==> src/rtl/seq_mult_hs.sv <==
// Radix-2 shift-add sequential multiplier with valid/ready handshakes on both sides.
// Supports runtime signed (two's complement) or unsigned operands; one step per clock.
module seq_mult_hs #(
    parameter int WA = 8,
    parameter int WB = 8
) (
    input  logic             clock,
    input  logic             reset,
    input  logic             in_valid,
    output logic             in_ready,
    input  logic             signed_mode,
    input  logic [WA-1:0]    a,
    input  logic [WB-1:0]    b,
    output logic             out_valid,
    input  logic             out_ready,
    output logic [WA+WB-1:0] product,
    output logic             busy
);

    localparam int CW = (WB > 1) ? $clog2(WB) : 1;

    typedef enum logic [1:0] {IDLE, BUSY, DONE} state_t;

    state_t         state_q, state_d;
    logic [WA-1:0]  mult_q, mult_d;
    logic [WA:0]    hi_q, hi_d;
    logic [WB-1:0]  lo_q, lo_d;
    logic           signedMode_q, signedMode_d;
    logic [CW-1:0]  count_q, count_d;

    logic [WA:0]    multExt;
    logic [WA:0]    stepSum;
    logic           lastStep;

    always_ff @(posedge clock or posedge reset) begin
        if (reset) begin
            state_q      <= IDLE;
            mult_q       <= '0;
            hi_q         <= '0;
            lo_q         <= '0;
            signedMode_q <= 1'b0;
            count_q      <= '0;
        end else begin
            state_q      <= state_d;
            mult_q       <= mult_d;
            hi_q         <= hi_d;
            lo_q         <= lo_d;
            signedMode_q <= signedMode_d;
            count_q      <= count_d;
        end
    end

    // The multiplier MSB carries negative weight in signed mode, so the last step subtracts.
    always_comb begin
        multExt  = signedMode_q ? {mult_q[WA-1], mult_q} : {1'b0, mult_q};
        lastStep = (count_q == CW'(WB - 1));
        if (!lo_q[0])
            stepSum = hi_q;
        else if (signedMode_q && lastStep)
            stepSum = hi_q - multExt;
        else
            stepSum = hi_q + multExt;
    end

    always_comb begin
        state_d      = state_q;
        mult_d       = mult_q;
        hi_d         = hi_q;
        lo_d         = lo_q;
        signedMode_d = signedMode_q;
        count_d      = count_q;
        unique case (state_q)
            IDLE: begin
                if (in_valid) begin
                    mult_d       = a;
                    hi_d         = '0;
                    lo_d         = b;
                    signedMode_d = signed_mode;
                    count_d      = '0;
                    state_d      = BUSY;
                end
            end
            BUSY: begin
                // Unsigned mode keeps the sum's carry bit; signed mode replicates the sign.
                hi_d    = {signedMode_q & stepSum[WA], stepSum[WA:1]};
                lo_d    = {stepSum[0], lo_q[WB-1:1]};
                count_d = count_q + 1'b1;
                if (lastStep)
                    state_d = DONE;
            end
            DONE: begin
                if (out_ready)
                    state_d = IDLE;
            end
            default: state_d = IDLE;
        endcase
    end

    assign in_ready  = (state_q == IDLE) && !reset;
    assign out_valid = (state_q == DONE);
    assign busy      = (state_q == BUSY);
    assign product   = {hi_q[WA-1:0], lo_q};

endmodule

==> config.mk <==
export PLATFORM = ihp-sg13g2
export DESIGN_NAME = seq_mult_hs
export DESIGN_NICKNAME = d
export VERILOG_FILES = /design/src/rtl/seq_mult_hs.sv
export SDC_FILE = /design/constraint.sdc
export NUM_CORES = 1
export LEC_CHECK = 0
export BUFFER_PORTS_ARGS = -buffer_cell sg13g2_buf_2
export CORE_MARGIN = 35
export CORE_UTILIZATION = 27
export CTS_CLUSTER_DIAMETER = 100
export DETAILED_ROUTE_END_ITERATION = 8
export GPL_ROUTABILITY_DRIVEN = 0
export PLACE_DENSITY = 0.53
export RECOVER_POWER = 50
export SLEW_MARGIN = 30
export SYNTH_ARGS = -nofsm -noshare
export SYNTH_HDL_FRONTEND = slang
export SYNTH_SLANG_ARGS = --single-unit
==> constraint.sdc <==
create_clock -name clock -period 2.21 [get_ports clock]
set_clock_uncertainty 0.15 [all_clocks]
set_input_delay 0.442 -clock clock [delete_from_list [all_inputs] [get_ports clock]]
set_output_delay 0.442 -clock clock [all_outputs]
set_load 0.02 [all_outputs]
==> ihp-sg13g2_excerpts/config.mk <==
# Some lines of ihp-sg13g2/config.mk
# A value set with ?= is a default, which the design's own settings replace.
export DONT_USE_CELLS += \
sg13g2_lgcp_1 \
sg13g2_sighold \
sg13g2_slgcp_1 \
sg13g2_dfrbp_2
export MIN_ROUTING_LAYER    ?= Metal2
export MAX_ROUTING_LAYER    ?= Metal5
==> ihp-sg13g2_excerpts/tech.lef <==
# Some lines of ihp-sg13g2/lef/sg13g2_tech.lef
LAYER Metal1
  TYPE ROUTING ;
  DIRECTION HORIZONTAL ;
  PITCH 0.42 ;
  WIDTH 0.16 ;
END Metal1
LAYER Metal2
  TYPE ROUTING ;
  DIRECTION VERTICAL ;
  PITCH 0.48 ;
  WIDTH 0.20 ;
END Metal2
LAYER Metal3
  TYPE ROUTING ;
  DIRECTION HORIZONTAL ;
  PITCH 0.42 ;
  WIDTH 0.20 ;
END Metal3
LAYER Metal4
  TYPE ROUTING ;
  DIRECTION VERTICAL ;
  PITCH 0.48 ;
  WIDTH 0.20 ;
END Metal4
LAYER Metal5
  TYPE ROUTING ;
  DIRECTION HORIZONTAL ;
  PITCH 0.42 ;
  WIDTH 0.20 ;
END Metal5
# Some lines of ihp-sg13g2/lef/sg13g2_stdcell.lef
SITE CoreSite
  CLASS CORE ;
  SIZE 0.48 BY 3.78 ;
END CoreSite
==> ihp-sg13g2_excerpts/setRC.tcl <==
# Some lines of ihp-sg13g2/setRC.tcl
# Resistance in kohm and capacitance in pF, per um of wire. Final timing uses extracted values instead.
set_layer_rc -layer Metal2 -resistance 2.53519E-03 -capacitance 1.69121E-04
set_layer_rc -layer Metal3 -resistance 1.54329E-03 -capacitance 1.82832E-04
set_layer_rc -layer Metal4 -resistance 6.31424E-04 -capacitance 1.66454E-04
set_layer_rc -layer Metal5 -resistance 6.84051E-04 -capacitance 8.57431E-05
set_wire_rc -signal -resistance 2.07259E-03 -capacitance 1.73072E-04
set_wire_rc -clock -resistance 2.48603E-03 -capacitance 1.44812E-04
==> ihp-sg13g2_excerpts/cells.lib <==
/* Excerpt of the cell library that the flow read, with its values unchanged. Cells: for some kinds
   of gate, the type with the most total area after synthesis of the first run. It also covers part
   of the worst setup path after layout of the first run. Delay tables are given for some arcs of
   that path, cut to the rows and columns near its slews and loads. Where several tables fit an
   arc's edges, the slowest sets its delay; tables that set no delay on this path are left out.
   Other cells, attributes and tables are omitted. */
/* ihp-sg13g2/lib/sg13g2_stdcell_typ_1p20V_25C.lib */
library (sg13g2_stdcell_typ_1p20V_25C) {
  delay_model : table_lookup;
  capacitive_load_unit (1,pf);
  leakage_power_unit : "1pW";
  time_unit : "1ns";
  voltage_unit : "1V";
  nom_temperature : 25;
  nom_voltage : 1.2;
  operating_conditions (sg13g2_stdcell_typ_1p20V_25C) {
    process : 1;
    temperature : 25;
    voltage : 1.2;
  }
  lu_table_template (TIMING_DELAY_7x7ds1) {
    variable_1 : input_net_transition;
    variable_2 : total_output_net_capacitance;
  }
  cell (sg13g2_a221oi_1) {
    area : 14.5152;
    pin (Y) {
      direction : "output";
      function : "!((A1*A2)+(B1*B2)+C1)";
      max_capacitance : 0.3;
      timing () {
        related_pin : "B1";
        timing_sense : negative_unate;
        timing_type : combinational;
        when : "(A1 * !A2 * B2 * !C1)";
        cell_fall (TIMING_DELAY_7x7ds1) {
          index_1 ("0.174, 0.3294");
          index_2 ("0.001, 0.0234");
          values ( \
            "0.0973099, 0.22022", \
            "0.125271, 0.279726" \
          );
        }
      }
    }
    pin (A1) {
      direction : "input";
      capacitance : 0.00296655;
      rise_capacitance : 0.00294125;
      fall_capacitance : 0.00299185;
    }
    pin (A2) {
      direction : "input";
      capacitance : 0.00300247;
      rise_capacitance : 0.00305076;
      fall_capacitance : 0.00295419;
    }
    pin (B1) {
      direction : "input";
      capacitance : 0.00292453;
      rise_capacitance : 0.00291621;
      fall_capacitance : 0.00293285;
    }
    pin (B2) {
      direction : "input";
      capacitance : 0.00302059;
      rise_capacitance : 0.00308525;
      fall_capacitance : 0.00295594;
    }
    pin (C1) {
      direction : "input";
      capacitance : 0.0028559;
      rise_capacitance : 0.00293337;
      fall_capacitance : 0.00277843;
    }
  }
  cell (sg13g2_and2_2) {
    area : 10.8864;
    pin (X) {
      direction : "output";
      function : "(A*B)";
      max_capacitance : 0.6;
      timing () {
        related_pin : "A";
        timing_sense : positive_unate;
        timing_type : combinational;
        cell_fall (TIMING_DELAY_7x7ds1) {
          index_1 ("0.0186, 0.0966, 0.174");
          index_2 ("0.001, 0.0468, 0.078");
          values ( \
            "0.0697202, 0.133796, 0.169138", \
            "0.107872, 0.173003, 0.208541", \
            "0.134047, 0.201221, 0.236696" \
          );
        }
      }
    }
    pin (A) {
      direction : "input";
      capacitance : 0.00253864;
      rise_capacitance : 0.00254264;
      fall_capacitance : 0.00253463;
    }
    pin (B) {
      direction : "input";
      capacitance : 0.00255322;
      rise_capacitance : 0.00261141;
      fall_capacitance : 0.00249503;
    }
  }
  cell (sg13g2_dfrbpq_1) {
    area : 48.9888;
    cell_leakage_power : 510.516;
    pin (Q) {
      direction : "output";
      function : "IQ";
      max_capacitance : 0.3;
    }
    pin (CLK) {
      direction : "input";
      capacitance : 0.00276968;
      rise_capacitance : 0.00296935;
      fall_capacitance : 0.00253673;
    }
    pin (D) {
      direction : "input";
      capacitance : 0.00141962;
      rise_capacitance : 0.00140953;
      fall_capacitance : 0.00142972;
    }
    pin (RESET_B) {
      direction : "input";
      capacitance : 0.00508666;
      rise_capacitance : 0.00509659;
      fall_capacitance : 0.00507838;
    }
    ff (IQ,IQN) {
      clear : "RESET_B'";
      clocked_on : "CLK";
      next_state : "D";
    }
  }
  cell (sg13g2_mux2_1) {
    area : 18.144;
    cell_leakage_power : 246.339;
    pin (X) {
      direction : "output";
      function : "(!S*A0)+(S*A1)";
      max_capacitance : 0.3;
      timing () {
        related_pin : "S";
        timing_sense : positive_unate;
        timing_type : combinational;
        when : "(!A0 * A1)";
        cell_fall (TIMING_DELAY_7x7ds1) {
          index_1 ("0.0186, 0.0966, 0.174");
          index_2 ("0.001, 0.0234, 0.039");
          values ( \
            "0.108231, 0.174103, 0.210186", \
            "0.13872, 0.20482, 0.241274", \
            "0.160688, 0.228133, 0.264794" \
          );
        }
      }
    }
    pin (A0) {
      direction : "input";
      capacitance : 0.00278055;
      rise_capacitance : 0.00282301;
      fall_capacitance : 0.00273808;
    }
    pin (A1) {
      direction : "input";
      capacitance : 0.00288461;
      rise_capacitance : 0.0029269;
      fall_capacitance : 0.00284232;
    }
    pin (S) {
      direction : "input";
      capacitance : 0.00505031;
      rise_capacitance : 0.00509659;
      fall_capacitance : 0.00500403;
    }
  }
  cell (sg13g2_nand2_1) {
    area : 7.2576;
    cell_leakage_power : 81.2456;
    pin (Y) {
      direction : "output";
      function : "!(A*B)";
      max_capacitance : 0.3;
    }
    pin (A) {
      direction : "input";
      capacitance : 0.00288593;
      rise_capacitance : 0.00292764;
      fall_capacitance : 0.00284422;
    }
    pin (B) {
      direction : "input";
      capacitance : 0.00297812;
      rise_capacitance : 0.00309603;
      fall_capacitance : 0.0028602;
    }
  }
  cell (sg13g2_nor4_2) {
    area : 21.7728;
    pin (Y) {
      direction : "output";
      function : "!(A+B+C+D)";
      max_capacitance : 0.6;
      timing () {
        related_pin : "A";
        timing_sense : negative_unate;
        timing_type : combinational;
        cell_rise (TIMING_DELAY_7x7ds1) {
          index_1 ("0.0186, 0.0966");
          index_2 ("0.001, 0.0468");
          values ( \
            "0.111204, 0.386114", \
            "0.13666, 0.41212" \
          );
        }
      }
    }
    pin (A) {
      direction : "input";
      capacitance : 0.00575888;
      rise_capacitance : 0.00569235;
      fall_capacitance : 0.0058254;
    }
    pin (B) {
      direction : "input";
      capacitance : 0.00571716;
      rise_capacitance : 0.00569981;
      fall_capacitance : 0.0057345;
    }
    pin (C) {
      direction : "input";
      capacitance : 0.00567206;
      rise_capacitance : 0.00570015;
      fall_capacitance : 0.00564397;
    }
    pin (D) {
      direction : "input";
      capacitance : 0.00553397;
      rise_capacitance : 0.00571868;
      fall_capacitance : 0.00534926;
    }
  }
  cell (sg13g2_o21ai_1) {
    area : 9.072;
    cell_leakage_power : 126.64;
    pin (Y) {
      direction : "output";
      function : "!((A1+A2)*B1)";
      max_capacitance : 0.3;
      timing () {
        related_pin : "A1";
        timing_sense : negative_unate;
        timing_type : combinational;
        cell_rise (TIMING_DELAY_7x7ds1) {
          index_1 ("0.0186, 0.0966");
          index_2 ("0.001, 0.0234");
          values ( \
            "0.0668415, 0.223627", \
            "0.0953483, 0.256032" \
          );
        }
      }
    }
    pin (A1) {
      direction : "input";
      capacitance : 0.00337155;
      rise_capacitance : 0.00346418;
      fall_capacitance : 0.00327892;
    }
    pin (A2) {
      direction : "input";
      capacitance : 0.0033406;
      rise_capacitance : 0.00352754;
      fall_capacitance : 0.00315366;
    }
    pin (B1) {
      direction : "input";
      capacitance : 0.00320963;
      rise_capacitance : 0.00329962;
      fall_capacitance : 0.00311964;
    }
  }
  cell (sg13g2_xnor2_1) {
    area : 14.5152;
    cell_leakage_power : 194.767;
    pin (Y) {
      direction : "output";
      function : "!(A^B)";
      max_capacitance : 0.3;
      timing () {
        related_pin : "B";
        timing_sense : positive_unate;
        timing_type : combinational;
        when : "A";
        cell_fall (TIMING_DELAY_7x7ds1) {
          index_1 ("0.0186, 0.0966");
          index_2 ("0.001, 0.0234");
          values ( \
            "0.0719399, 0.16319", \
            "0.103958, 0.197621" \
          );
        }
      }
    }
    pin (A) {
      direction : "input";
      capacitance : 0.00562179;
      rise_capacitance : 0.00565498;
      fall_capacitance : 0.0055886;
    }
    pin (B) {
      direction : "input";
      capacitance : 0.00508831;
      rise_capacitance : 0.00510961;
      fall_capacitance : 0.00506701;
    }
  }
}
== After elaboration in Yosys (flattened, before gate mapping) ==
Index checks and enable logic that the tools add are counted.
Cells by class
  reductions and logical operators: 8
  bitwise logic cells: 1
  $add $sub $neg: 3
  multiplexer cells: 13
  eq/ne operators: 6
Operator list (count)
  $mux W9: 4
  $pmux W9 S2: 1
  $pmux W8 S2: 1
  $add A9 B9 Y9: 1
  $sub A9 B9 Y9: 1
  $mux W8: 1
  $mux W2: 3
  $pmux W2 S3: 1
  $pmux W3 S2: 1
  $ne A2 B1 Y1 const B: 2
  $reduce_and A2 Y1: 2
  $add A3 B1 Y3 const B: 1
  $eq A3 B3 Y1 const B: 1
  $mux W3: 1
  $reduce_and A3 Y1: 1
  $eq A2 B1 Y1 const B: 1
  $eq A2 B2 Y1 const B: 1
  $logic_and A1 B1 Y1: 2
  $logic_not A2 Y1: 1
  $ne A2 B2 Y1 const B: 1
  $reduce_bool A2 Y1: 1
  $and A1 B1 Y1: 1
  $logic_not A1 Y1: 1
Storage, ports and cells
  bits in registers: 31
  bits of input ports: 21

== Logic depth before layout (Yosys ltp) ==
Gate-level depths: netlist of the first run.
  depth after elaboration: 6
  mapped depth: 12
  gate-level depth less buffers: 10

== Worst setup path after synthesis of the first run ==
Ideal clock, no wire load.
  path kind: register to register
  start: reg mult_q[1]
  end: reg hi_q[8]
  setup time: 0.127 ns
  arrival time: 1.649 ns
  setup slack: 0.285 ns
  stages on the path, launching flop included: 12
  required time: 1.933 ns
  path through: dfrbpq_1 > buf_8 > or4_1 > o21ai_1 > xnor2_1 > o21ai_1 > nor3_1 > nor4_2 > a221oi_1 > mux2_1 > xnor2_1 > o21ai_1
On the way
  word-level cells in the longest chain between the ends: 6
  elaborated cells on any way between the ends: 7
RTL lines
  start: declaration: RTL line 25  | logic [WA-1:0] mult_q, mult_d;
  start signal: assignment: RTL line 45  | mult_q <= mult_d;
  $mux W9 (*): RTL line 55  | multExt = signedMode_q ? {mult_q[WA-1], mult_q} : {1'b0, mult_q};
  $add A9 B9 Y9 or $sub A9 B9 Y9 (tied branches): RTL line 62, 60
  $mux W9 (*): RTL line 59  | else if (signedMode_q && lastStep)
  $mux W9 (*): RTL line 57  | if (!lo_q[0])
  $and A1 B1 Y1 (*): RTL line 85  | hi_d = {signedMode_q & stepSum[WA], stepSum[WA:1]};
  $pmux W9 S2 (*): RTL line 72  | unique case (state_q)
  end signal: assignment: RTL line 46  | hi_q <= hi_d;
  end: declaration: RTL line 26  | logic [WA:0] hi_q, hi_d;
Every way passes the cells marked *; elsewhere a longest branch is shown, timed or not.
A chain may end at the register's enable or synchronous reset.

== Final worst setup path of the first run ==
  start: reg count_q[0]
  end: reg hi_q[8]
On the way
  word-level cells in the longest chain between the ends: 6
RTL lines
  start: declaration: RTL line 29  | logic [CW-1:0] count_q, count_d;
  start signal: assignment: RTL line 49  | count_q <= count_d;
  $eq A3 B3 Y1: RTL line 56  | lastStep = (count_q == CW'(WB - 1));
  $logic_and A1 B1 Y1: RTL line 59
  $mux W9: RTL line 59
  $mux W9: RTL line 57
  $and A1 B1 Y1: RTL line 85
  $pmux W9 S2: RTL line 72
Every way passes these cells.

== The excerpt's cells in the synthesized netlist of the first run ==
Instances and area
  dfrbpq_1: count 31, area 1518.7 µm²
  mux2_1: count 14, area 254.0 µm²
  o21ai_1: count 27, area 244.9 µm²
  nand2_1: count 33, area 239.5 µm²
  xnor2_1: count 12, area 174.2 µm²
  a221oi_1: count 4, area 58.1 µm²
  nor4_2: count 1, area 21.8 µm²
  and2_2: count 1, area 10.9 µm²
  other types (23): count 133, area 1280.7 µm²
  all cells: count 256, area 3802.7 µm²

== Cell delays on the worst setup path of the routed design of the first run ==
Extracted parasitics: loads include the wires, and delays are computed at the effective capacitance, not at the whole load.
Launch
  path kind: register to register
  launch clock arrival: 0.2260 ns
Arc by arc
  dfrbpq_1: pins CLK -> Q, transitions rise -> rise, wire delay to the input 0.0000 ns, input slew 0.0421 ns, fanout 7, load 0.0279 pF, cell delay 0.2453 ns, arrival at the output 0.4713 ns
  nand4_1: pins A -> Y, transitions rise -> fall, wire delay to the input 0.0005 ns, input slew 0.1190 ns, fanout 2, load 0.0083 pF, cell delay 0.1508 ns, arrival at the output 0.6226 ns
  buf_2: pins A -> X, transitions fall -> fall, wire delay to the input 0.0001 ns, input slew 0.1336 ns, fanout 7, load 0.0303 pF, cell delay 0.1494 ns, arrival at the output 0.7720 ns
  and2_2: pins A -> X, transitions fall -> fall, wire delay to the input 0.0003 ns, input slew 0.0606 ns, fanout 2, load 0.0129 pF, cell delay 0.1069 ns, arrival at the output 0.8793 ns
  mux2_2: pins S -> X, transitions fall -> fall, wire delay to the input 0.0001 ns, input slew 0.0355 ns, fanout 4, load 0.0181 pF, cell delay 0.1654 ns, arrival at the output 1.0448 ns
  o21ai_1: pins A1 -> Y, transitions fall -> rise, wire delay to the input 0.0003 ns, input slew 0.0578 ns, fanout 2, load 0.0086 pF, cell delay 0.1353 ns, arrival at the output 1.1804 ns
  nor2_1: pins B -> Y, transitions rise -> fall, wire delay to the input 0.0001 ns, input slew 0.1282 ns, fanout 1, load 0.0072 pF, cell delay 0.0715 ns, arrival at the output 1.2520 ns
  nor4_2: pins A -> Y, transitions fall -> rise, wire delay to the input 0.0001 ns, input slew 0.0480 ns, fanout 4, load 0.0185 pF, cell delay 0.2260 ns, arrival at the output 1.4781 ns
  a221oi_1: pins B1 -> Y, transitions rise -> fall, wire delay to the input 0.0002 ns, input slew 0.2099 ns, fanout 1, load 0.0072 pF, cell delay 0.1398 ns, arrival at the output 1.6180 ns
  mux2_1: pins S -> X, transitions fall -> fall, wire delay to the input 0.0001 ns, input slew 0.1101 ns, fanout 1, load 0.0056 pF, cell delay 0.1561 ns, arrival at the output 1.7743 ns
  xnor2_1: pins B -> Y, transitions fall -> fall, wire delay to the input 0.0000 ns, input slew 0.0414 ns, fanout 2, load 0.0103 pF, cell delay 0.1196 ns, arrival at the output 1.8939 ns
  o21ai_1: pins A1 -> Y, transitions fall -> rise, wire delay to the input 0.0001 ns, input slew 0.0796 ns, fanout 1, load 0.0031 pF, cell delay 0.1042 ns, arrival at the output 1.9983 ns
At the end point
  arrival time: 1.9983 ns
  required time: 2.1539 ns
  setup slack: 0.1556 ns

==> results.txt, run 1 <==
The tools report the clock latency on the worst-skew pair as 0.23 ns. The count of boundary I/O pins was 40. Relative to the synthesized area, the layout overhead comes to 11.5%. The dominant synthesized flop cell is dfrbpq_1. The critical path data required time was 2.15 ns.

Sorting the synthesized cells by area gives the leading types as dfrbpq_1 40%, mux2_1 6.7%, o21ai_1 6.4%. The cell taking the most area after synthesis was dfrbpq_1. After clock tree synthesis, the clock-pin slew on the worst setup and hold paths is 0.04 ns.

The detailed-route vias per instance came out at 5.80. The H-tree depth reported by CTS came out at 3. The highest metal layer carrying signal wires in the routed design is Metal4. Number of max-fanout violations in the final report: 0. The count of final setup violators is 0, and the area of the core is 13400 um^2. The floorplan die area is 35600 um^2, and the cell area after placement is 4100 um^2.

Row generation in the floorplan step produced 30 rows. The path class of the tightest hold or removal check is flip-flop to flip-flop. The final number of max-transition violations was 0.

Dividing the detail-routed wire length by the instance count gives 26.5 um. STA classifies the critical path startpoint as a flip-flop. Cells fill 31.5% of the core in the end. The area of all placed cells without fillers is 4240 um^2. TritonCTS built the clock tree. The aggregate negative setup slack came out at 0 ns.

For the cell count after synthesis, the log shows 256. Wires add up to 8150 um. The total Metal3 wirelength after detailed routing was 4070 um; the fraction of final layout cells sized beyond drive strength 1 was 17.9%.

Static timing analysis puts the maximum clock frequency at 0.487 GHz. The run finished with clean final reports. The Yosys warning count came out at 1. The first routing iteration left 57 violations.

In this run the post-CTS setup repair buffer count came out at 0. For this configuration, the core starts out at a cell density of 28.3%. For this run, the total global-route usage over all layers was measured as 3.14%. The post-synthesis area per instance was 14.9 um^2; the total clock buffers created by CTS was 9. For the number of vias in the routed layout, the log shows 1787. The peak supply drop is 0.00804 V, and the number of buffers between clock root and the deepest sink is 2.

The count of port buffers added during placement came out at 39. The count of antenna-violating nets left after detailed routing came out at 0. Of all nets on the critical path, the largest fanout is 7. The synthesized netlist contains 31 unique library cells. Sequential cells were found to cover 39.9% of the synthesized design area.

Setup repair after global routing left no endpoint under its margin. The repair_antennas step left the layout with diodes totalling 0. The tool flagged a number of max-cap violations equal to 0. The tools report the first-pass detailed-route iteration total as 4. In the final design database the tool counted 330 nets. The finished layout holds 308 standard cells, fillers aside. Share of the synthesized area in the top cell type: 39.9%. Entering global routing, the biggest net connects 9 pins.

The cell area that synthesis handed to floorplanning was 3800 um^2. The detailed-routed wire length on Metal4 is 23 um, and the leftover overflow at the end of global routing is 0. The die is 189 um wide. Clock tree synthesis selected as its root buffer the cell buf_4. Counting tap cells, the placed design contains a total of 298 instances. Across all hold checks on the routed design, the worst slack comes to 0.145 ns. The type of element capturing the critical path was a flip-flop. The data arrival at the endpoint of the critical path was 2.00 ns; the number of flip-flops and latches in the synthesized netlist was 31.

Power spread over the standard cell area amounts to 731 nW/um^2. The smallest clock period supported by the final layout is computed as 2.05 ns. The logs give 6470 um for the sum of net half-perimeters after detailed placement and 0 for the number of antenna violations at the first check in global routing.

First-pass GRT wire length: 12400 um. The worst slew margin relative to its limit was 87.9%; the detailed-route DRC error count was 0. The number of global-route vias before repair was 1893; the routed length on Metal2 was 4060 um.

At the pin with the least slew margin, the transition time is 0.304 ns. Leakage power: 591 nW. The tools report the fill cell total of the finished layout as 917.

The final critical path takes up 93.0% of the cycle. The clock net in this run drives a total of 31 sinks. The number of hold-slack violations in the final timing report is 0, and the number of buffers added to fix hold violations after cts is 0. The number of tap cells inserted is 0, and the net count after synthesis is 277. The critical path in this run is classified as flip-flop to flip-flop.

Floorplan die height: 189 um.
## through the flow
step,setup WS [ns],power (mW)
after CTS,0.109,3.13
final,0.156,3.10
after floorplan,0.285,2.50
after global routing,0.0163,3.33
after detailed placement,0.145,2.83
after global placement,0.194,2.81
## state kept, by name, indices dropped and copies added (netlist names)
signal        cells
mult_q            8
lo_q              8
signedMode_q      1
hi_q              9
state_q           2
count_q           3
## kinds of logic after synthesis
logic type	synth area share, %
multiplexers	8.25
AO/OA/AOI/OAI	14.6
AND/OR/NAND/NOR	22.2
buffers and inverters	8.92
flip-flops	39.9
XOR/XNOR	6.11
## final timing paths
kind                                        start                endpoint  slack, ns  depth (start not counted)
min in group asynchronous                   reset  state_q[0]$_DFFE_PP0P_       0.40                          2
min                           lo_q[6]$_DFFE_PP0P_     lo_q[6]$_DFFE_PP0P_       0.14                          2
max in group asynchronous                   reset     hi_q[8]$_DFFE_PP0P_       1.20                          3
max reg2reg                count_q[0]$_DFFE_PP0P_     hi_q[8]$_DFFE_PP0P_       0.16                         11
min reg2reg                   lo_q[6]$_DFFE_PP0P_     lo_q[6]$_DFFE_PP0P_       0.14                          2
max                        count_q[0]$_DFFE_PP0P_     hi_q[8]$_DFFE_PP0P_       0.16                         11
## timing repair
item / CTS / global route
endpoints found under the setup margin: 0 / 2
gates resized for setup: 0 / 4
endpoints found under the hold margin: 0 / 0
## report_power, final
| part | switching (mW) | internal (mW) | total, mW |
|---|---|---|---|
| logic | 0.789 | 0.692 | 1.48 |
| registers | 0.183 | 1.14 | 1.33 |
| clock network | 0.141 | 0.150 | 0.292 |
| total | 1.11 | 1.98 | 3.10 |
## Yosys cell counts (all sizes together), types with 7 or more instances
library cell	n
a21oi	14
a22oi	8
and2	12
buf	24
dfrbpq	31
inv	16
mux2	17
nand2	33
nand3	10
nor2	15
nor3	7
o21ai	27
xnor2	12
## cells in the final DEF, fill, tap and decap left out
cell,netlist,final
a21o_1,3,3
a21oi_1,14,14
a221oi_1,4,4
a22oi_1,8,8
and2_1,11,11
and2_2,1,1
and3_1,2,2
and4_1,1,1
buf_1,15,28
buf_2,1,38
buf_4,6,9
dfrbpq_1,31,29
dfrbpq_2,0,2
inv_1,16,17
mux2_1,14,14
mux2_2,3,3
nand2_1,33,33
nand2b_1,2,2
nand3_1,10,10
nand3b_1,2,2
nand4_1,2,2
nor2_1,15,15
nor2b_1,3,3
nor3_1,7,7
nor4_2,1,1
o21ai_1,27,27
or2_1,2,2
or3_2,1,1
or4_1,3,3
xnor2_1,12,12
xor2_1,4,4
## layout make-up
cell class                 count  area [um^2]  area share, %
inverter                      16         87.1           2.05
timing repair buffer          66          548           12.9
multi-input combinational    185         1950           45.9
clock buffer                   9          131           3.08
clock inverter                 1         5.44          0.128
sequential                    31         1520           35.9
## per-layer routing
layer   track usage (%)  up-vias
Metal5                0        -
Metal4                0        0
Metal3             5.89        7
Metal2             6.71      787
Metal1                -      993
## worst max-delay path: stages, from the launching register on
cell,delay [ns]
dfrbpq_1,0.25
nand4_1,0.15
buf_2,0.15
and2_2,0.11
mux2_2,0.17
o21ai_1,0.14
nor2_1,0.07
nor4_2,0.23
a221oi_1,0.14
mux2_1,0.16
xnor2_1,0.12
o21ai_1,0.10
Power figures use the tool's default switching activity.
==> run 2: changes to the inputs <==
- CORE_ASPECT_RATIO: default -> 1.1
- CTS_BUF_LIST: default -> sg13g2_buf_4 sg13g2_buf_8 sg13g2_buf_16
- clock period: 2.21 -> 2.4 ns (I/O delays scaled with it)
==> results.txt, run 2 (same netlist as run 1, synthesis figures left out) <==
The run gives 6690 um as the sum of net half-perimeters after detailed placement. Count of max-cap constraint violations: 0. The first global-routing pass estimated 12800 um of wire. Buffers inserted during clock tree synthesis total 9. Data arrives at the worst endpoint at 2.13 ns. The number of max-fanout violations in the final report was 0; the number of instances resized during post-cts repair was 0. The fmax is 0.458 GHz. 40 I/O pins were placed.

The relative area change from synthesis to final layout was 10.2%; the aggregate negative setup slack was 0 ns. The routed design has 8310 um of wire. Initial core utilization: 27.9%.

The logs give 31 for the CTS sink count and 325 for the number of nets in the layout. The worst setup path is launched from a flip-flop. The floorplan step defined a die boundary enclosing 35600 um^2. The library cells used most frequently in the layout, excluding fill and tap cells, are 34 x buf_2, 33 x nand2_1, 31 x dfrbpq_1. The top fanout value on the critical path was 7; the fill cell total of the finished layout was 942. For the row count, the log shows 32.

The worst slew margin relative to its limit came out at 84.2%. The run gives 0 as the number of inserted diodes. Counting stages on the worst path, the most repeated cell is o21ai_1.

The number of global-route vias before repair is 1909. The total overflow left after global routing is 0. The number of hold-slack violations in the final timing report is 0, and the final period utilization is 90.9%. The number of antenna violations at the first check in global routing is 0. The clock-pin slew of the registers on the worst-case setup and hold paths works out to 0.04 ns. For this floorplan the total number of well-tap instances is 0. For this run, the slowest stage of the critical path takes 0.23 ns.

The slowest stage of the critical path is the or4_1 cell. STA classifies the critical path endpoint as a flip-flop. The run finished with clean final reports.

The H-tree was split into 3 levels. The internal power of the cells totals 1.80 mW. The detail route stage leaves a number of antenna-violating nets equal to 0.

The largest registers in the layout are hi_q: 9 flops, lo_q: 8 flops, mult_q: 8 flops. At the worst endpoint, the required time is 2.34 ns. The path class of the tightest hold or removal check is flip-flop to flip-flop. In this run, flip-flops and latches consume 43.8% of the power. In the final layout, the share of cells above drive strength 1 is 16.2%. The worst path needs 2.18 ns of the cycle, external delays included. Entering global routing, the biggest net connects 9 pins. The root buffer cell chosen for the clock tree is buf_4. The clock latency on the worst-skew pair came out at 0.22 ns. Summed over all nets, the switching power comes to 1.02 mW. The floorplan step set the die height to 194 um. The count of port buffers added during placement is 39, and the peak supply drop is 0.00476 V.

The transition time of the tightest slew-check pin works out to 0.397 ns. The register with the most flip-flops in the layout has 9 of them. In the routed design, unresolved DRC markers number 0. Count of placed standard cells including taps: 293. Detailed-route vias per instance: 5.94.

Counting along the longest clock path gives a buffer depth of 2. The average routed wire per standard cell works out to 27.4 um. The count of final setup violators was 0; the overall fraction of global-route tracks in use was 3.23%.

The power per cell area is 674 nW/um^2. Leaving out fill and tap cells, the most frequent cell in the layout is buf_2. In this run the horizontal extent of the chip is 183 um. Setup repair after global routing left no endpoint under its margin. The share of total power dissipated in the clock network is 9.2%.

The final number of max-transition violations was 0; the number of standard cells in the layout, taps in and fillers out was 303. The switching share of power is 36.2%. Detailed routing inserted a total of 1800 vias. The register bank with the most flops is hi_q.

The first TritonRoute pass finished after 4 iterations. For this block, the initial DRC count from the detailed router was 61. Traced cell by cell, the critical path runs through buf_1, or4_1, o21ai_1, xnor2_1, o21ai_1, nor3_1, nor4_2, a221oi_1, mux2_1, xnor2_1, o21ai_1. The part of the total power dissipated in combinational logic is 47.0%. The setup path with the least slack is of type flip-flop to flip-flop. Once the clock tree was built, the setup fixing pass inserted 0 buffers. For the area of the core, the log shows 13600 um^2.

For this design the static power due to leakage is 605 nW. The sum of internal, switching and leakage power came out at 2.82 mW. The run gives 0 as the number of buffers added to fix hold violations after cts.

The final standard cell utilization of the core came out at 30.7%. TritonCTS built the clock tree.
run 2: changes by cell type in the layout (fill, tap and decap cells not counted):
cell	before	now
buf_2	38	34
dfrbpq_1	29	31
dfrbpq_2	2	0
buf_1	28	27
run 2: metrics by stage:
step	hold WS, ns	worst slack (ns)	instance area [um^2]
after global placement	0.135	0.267	4060
after CTS	0.151	0.227	4200
after floorplan	0.120	0.475	3800
final	0.148	0.217	4190
after global routing	0.167	0.0547	4190
after detailed placement	0.142	0.224	4060
run 2: path summary, 6_finish.rpt:
path,slack [ns],cells past startpoint,from,endpoint
worst max-delay path,0.22,11,mult_q[0]$_DFFE_PP0P_,hi_q[8]$_DFFE_PP0P_
worst min-delay path,0.15,2,lo_q[4]$_DFFE_PP0P_,lo_q[4]$_DFFE_PP0P_
worst max register to register,0.22,11,mult_q[0]$_DFFE_PP0P_,hi_q[8]$_DFFE_PP0P_
worst min register to register,0.15,2,lo_q[4]$_DFFE_PP0P_,lo_q[4]$_DFFE_PP0P_
max in group asynchronous,1.20,4,reset,hi_q[6]$_DFFE_PP0P_
min in group asynchronous,0.43,2,reset,count_q[2]$_DFFE_PP0P_
run 2: layout make-up:
type                       instances  area (um^2)  share of cell area [%]
sequential                        31         1520                    36.2
inverter                          16         87.1                    2.08
clock buffer                       9          131                    3.12
timing repair buffer              61          504                    12.0
multi-input combinational        185         1950                    46.4
clock inverter                     1         5.44                   0.130
run 2: power groups by stage:
stage	Combinational [mW]	Clock, mW	Sequential, mW
final	1.33	0.261	1.24
after global routing	1.49	0.291	1.27
after CTS	1.35	0.269	1.24
after detailed placement	1.35	0	1.25
after global placement	1.34	0	1.24
after floorplan	1.10	0	1.20
run 2: layer usage:
| layer | vias up | global-route usage, % | wire length, um |
|---|---|---|---|
| Metal5 | - | 0 | 0 |
| Metal4 | 0 | 0 | 112 |
| Metal3 | 19 | 5.71 | 3950 |
| Metal2 | 795 | 7.34 | 4250 |
| Metal1 | 986 | - | - |
run 2: critical path: cells and delay by family, from the launching register on:
| family | cells | cell delay [ns] |
|---|---|---|
| buffers and inverters | 1 | 0.14 |
| multiplexers | 1 | 0.20 |
| AO/OA/AOI/OAI | 4 | 0.53 |
| flip-flops | 1 | 0.21 |
| AND/OR/NAND/NOR | 3 | 0.47 |
| XOR/XNOR | 2 | 0.34 |
==> run 3: changes to the inputs <==
--- a/config.mk
+++ b/config.mk
@@ -8,5 +8,5 @@
 export BUFFER_PORTS_ARGS = -buffer_cell sg13g2_buf_2
 export CORE_ASPECT_RATIO = 1.1
-export CORE_MARGIN = 35
+export CORE_MARGIN = 22
 export CORE_UTILIZATION = 27
 export CTS_BUF_LIST = sg13g2_buf_4 sg13g2_buf_8 sg13g2_buf_16
==> constraint.sdc (replaced) <==
create_clock -name clock -period 2.6 [get_ports clock]
set_clock_uncertainty 0.15 [all_clocks]
set_input_delay 0.52 -clock clock [delete_from_list [all_inputs] [get_ports clock]]
set_output_delay 0.52 -clock clock [all_outputs]
set_load 0.005 [all_outputs]
==> results.txt, run 3 (same netlist as run 1, synthesis figures left out) <==
The slack of the worst reg-to-reg path was 0.36 ns; the depth of the most critical reg-to-reg path was 11. In this run the most critical hold path is launched from hi_q[5]$_DFFE_PP0P_. The launch point of the critical path was mult_q[2]$_DFFE_PP0P_. The relative area change from synthesis to final layout was 9.49%.

The tools report the endpoint of the worst hold-timing path as hi_q[5]$_DFFE_PP0P_. The library cell used most frequently in the layout, excluding fill and tap cells, is nand2_1. The leakage power was 604 nW.

In the final routing, the length of wire on Metal2 measures 3910 um. The overall die width works out to 157 um. The clock-pin slew of the registers on the worst-case setup and hold paths works out to 0.04 ns. For the detailed-routed wire length on Metal4, the log shows 76 um. Setup repair after global routing left no endpoint under its margin. The clock drives 31 sinks. The critical path crosses 11 cells after its start point. Register bank with the most flops: hi_q.

The tool flagged a number of max-cap violations equal to 0. Number of antenna violations at the first check in global routing: 0. The library cells used most frequently in the layout, excluding fill and tap cells, are 33 x nand2_1, 31 x dfrbpq_1, 31 x buf_2. For the pin with the worst max-slew slack, the measured transition is 0.506 ns.

The critical path data required time is 2.55 ns, and the number of hold-slack violations in the final timing report is 0. The count of buffers added on input and output ports is 39. The maximum single-stage delay on the critical path came out at 0.27 ns. In this run the standard cell core region covers 13600 um^2. In this run the core area contains 32 standard-cell rows.

The tools report the detailed-route DRC error count as 0. After detailed placement, the total cell area comes to 4040 um^2. The fraction of final layout cells sized beyond drive strength 1 was 15.3%. The logs give 0 for the number of inserted diodes and 0.145 ns for the worst hold slack after final layout. Worst min-delay path category: flip-flop to flip-flop. The overall fraction of global-route tracks in use is 4.11%.

The average routed wire per standard cell works out to 25.0 um. Before antenna repair, the detailed router went through 4 iterations. For the count of boundary I/O pins, the log shows 40.

The startpoint of the lowest-slack register-to-register path was mult_q[2]$_DFFE_PP0P_. The run finished with clean final reports. The final number of max-transition violations was 0; the number of nets in the layout was 322. Measured along the y axis, the die boundary spans 168 um. CTS placed an instance of buf_4 at the clock tree root.

After routing the design area is 4160 um^2. Summed over all layers, the global routing overflow is 0. The floorplan die area was 26500 um^2. The number of vias in the routed layout was 1830; the number of buffers added to fix hold violations after cts was 0.

For the number of global-route vias before repair, the log shows 1909. In this run, the number of DRC markers left after iteration 0 of detailed routing was 71. The flow inserted 0 tap cells.

Wire segments on Metal3 add up to 3520 um in the final route. The routed design could run at a clock period as short as 2.24 ns. First-pass GRT wire length: 12000 um. Once detail routing completed, the nets flagged for antenna violations numbered 0. Among all stages on the critical path, the largest delay is contributed by or4_1. The topmost layer with routed signal wires was Metal4. The logs give 7510 um for the routed wire length and 0 for the number of max-fanout violations in the final report. The register with the most flip-flops in the layout has 9 of them. The logs give 0.447 GHz for the fmax and 79.8% for the worst slew margin relative to its limit. Entering global routing, the biggest net connects 9 pins.

At the worst endpoint, the arrival time is 2.19 ns. The worst register-to-register path ends at hi_q[7]$_DFFE_PP0P_. The kind of cell adding the most delay to the critical path was compound AO/OA/AOI/OAI gates.

The largest registers in the layout are hi_q: 9 flops, lo_q: 8 flops, mult_q: 8 flops. Worst setup path category: flip-flop to flip-flop. Summing internal, switching and leakage power gives 2.51 mW. The sum of buffers and inverters on the critical path works out to 1. The initial utilization of the core area, before any placement, comes to 27.9%.

Clock latency on the worst-skew pair, taken at its later pin, is 0.23 ns. In this run, CTS created clock tree buffers numbering 9. After layout, the worst path uses 86.1% of the clock period. The sum of net half-perimeters after detailed placement is 5940 um.

In this run the number of H-tree levels came out at 3. Walking the worst path, the cells encountered are buf_1, or4_1, o21ai_1, xnor2_1, o21ai_1, nor3_1, nor4_2, a221oi_1, mux2_1, xnor2_1, o21ai_1. The worst-case IR drop observed on VDD is 0.00481 V. Once the clock tree was built, the resizer swapped 0 gates to a different size. STA classifies the critical path startpoint as a flip-flop. The count of final setup violators is 0, and the power per cell area is 604 nW/um^2. The worst setup path is captured at a flip-flop. The number of post-CTS setup repair buffers was 0. For the number of buffers between clock root and the deepest sink, the log shows 2.

Along the worst path, the maximum fanout reaches 6. The most frequent cell on the critical path was o21ai_1. Using the TritonRoute via totals, the vias-per-cell ratio works out to 6.10. TritonCTS built the clock tree. Setup total negative slack on the finished layout was measured at 0 ns. Along the worst hold path, the cell count comes to 2.
-- run 3: cell count changes in the layout (fill, tap and decap cells not counted), sizes merged --
cell and delta:
buf -3
-- run 3: worst min-delay path: cells and delay by family, from the launching register on --
kind	cells	cell delay, ns
AOI/OAI and AO/OA	1	0.04
DFF	1	0.19
and+or+nand+nor	1	0.04
-- run 3: layout make-up --
type | instances | area (um^2)
clock buffers | 9 | 131
multi-input cells | 185 | 1950
clock inverters | 1 | 5.44
inverters | 16 | 87.1
fillers | 944 | 9480
flip-flops and latches | 31 | 1520
repair buffers | 58 | 477
-- run 3: layer usage --
layer / track usage [%] / vias to the layer above
Metal4: 0 / 0
Metal1: - / 979
Metal3: 6.90 / 18
Metal2: 9.85 / 833
Metal5: 0 / -
-- run 3: how the worst max path moves through the flow --
stage                                     end  slack, ns
after floorplan           hi_q[8]$_DFFE_PP0P_       0.67
after global placement    hi_q[8]$_DFFE_PP0P_       0.39
after detailed placement  hi_q[8]$_DFFE_PP0P_       0.37
after CTS                 hi_q[7]$_DFFE_PP0P_       0.34
after global routing      hi_q[7]$_DFFE_PP0P_       0.12
final                     hi_q[7]$_DFFE_PP0P_       0.36
-- run 3: metrics by stage --
step / utilization [%] / std cells / setup slack (ns)
2_1_floorplan: - / 256 / 0.675
3_3_place_gp: 29.6 / 290 / 0.391
3_5_place_dp: 29.6 / 290 / 0.366
4_1_cts: 30.6 / 300 / 0.338
5_1_grt: 30.5 / 300 / 0.124
6_report: 30.5 / 300 / 0.362
-- run 3: where the power goes --
group / internal (mW) / total (mW) / switching, mW
Sequential: 0.968 / 1.13 / 0.162
Clock: 0.127 / 0.244 / 0.116
Combinational: 0.558 / 1.14 / 0.583
Total: 1.65 / 2.51 / 0.861
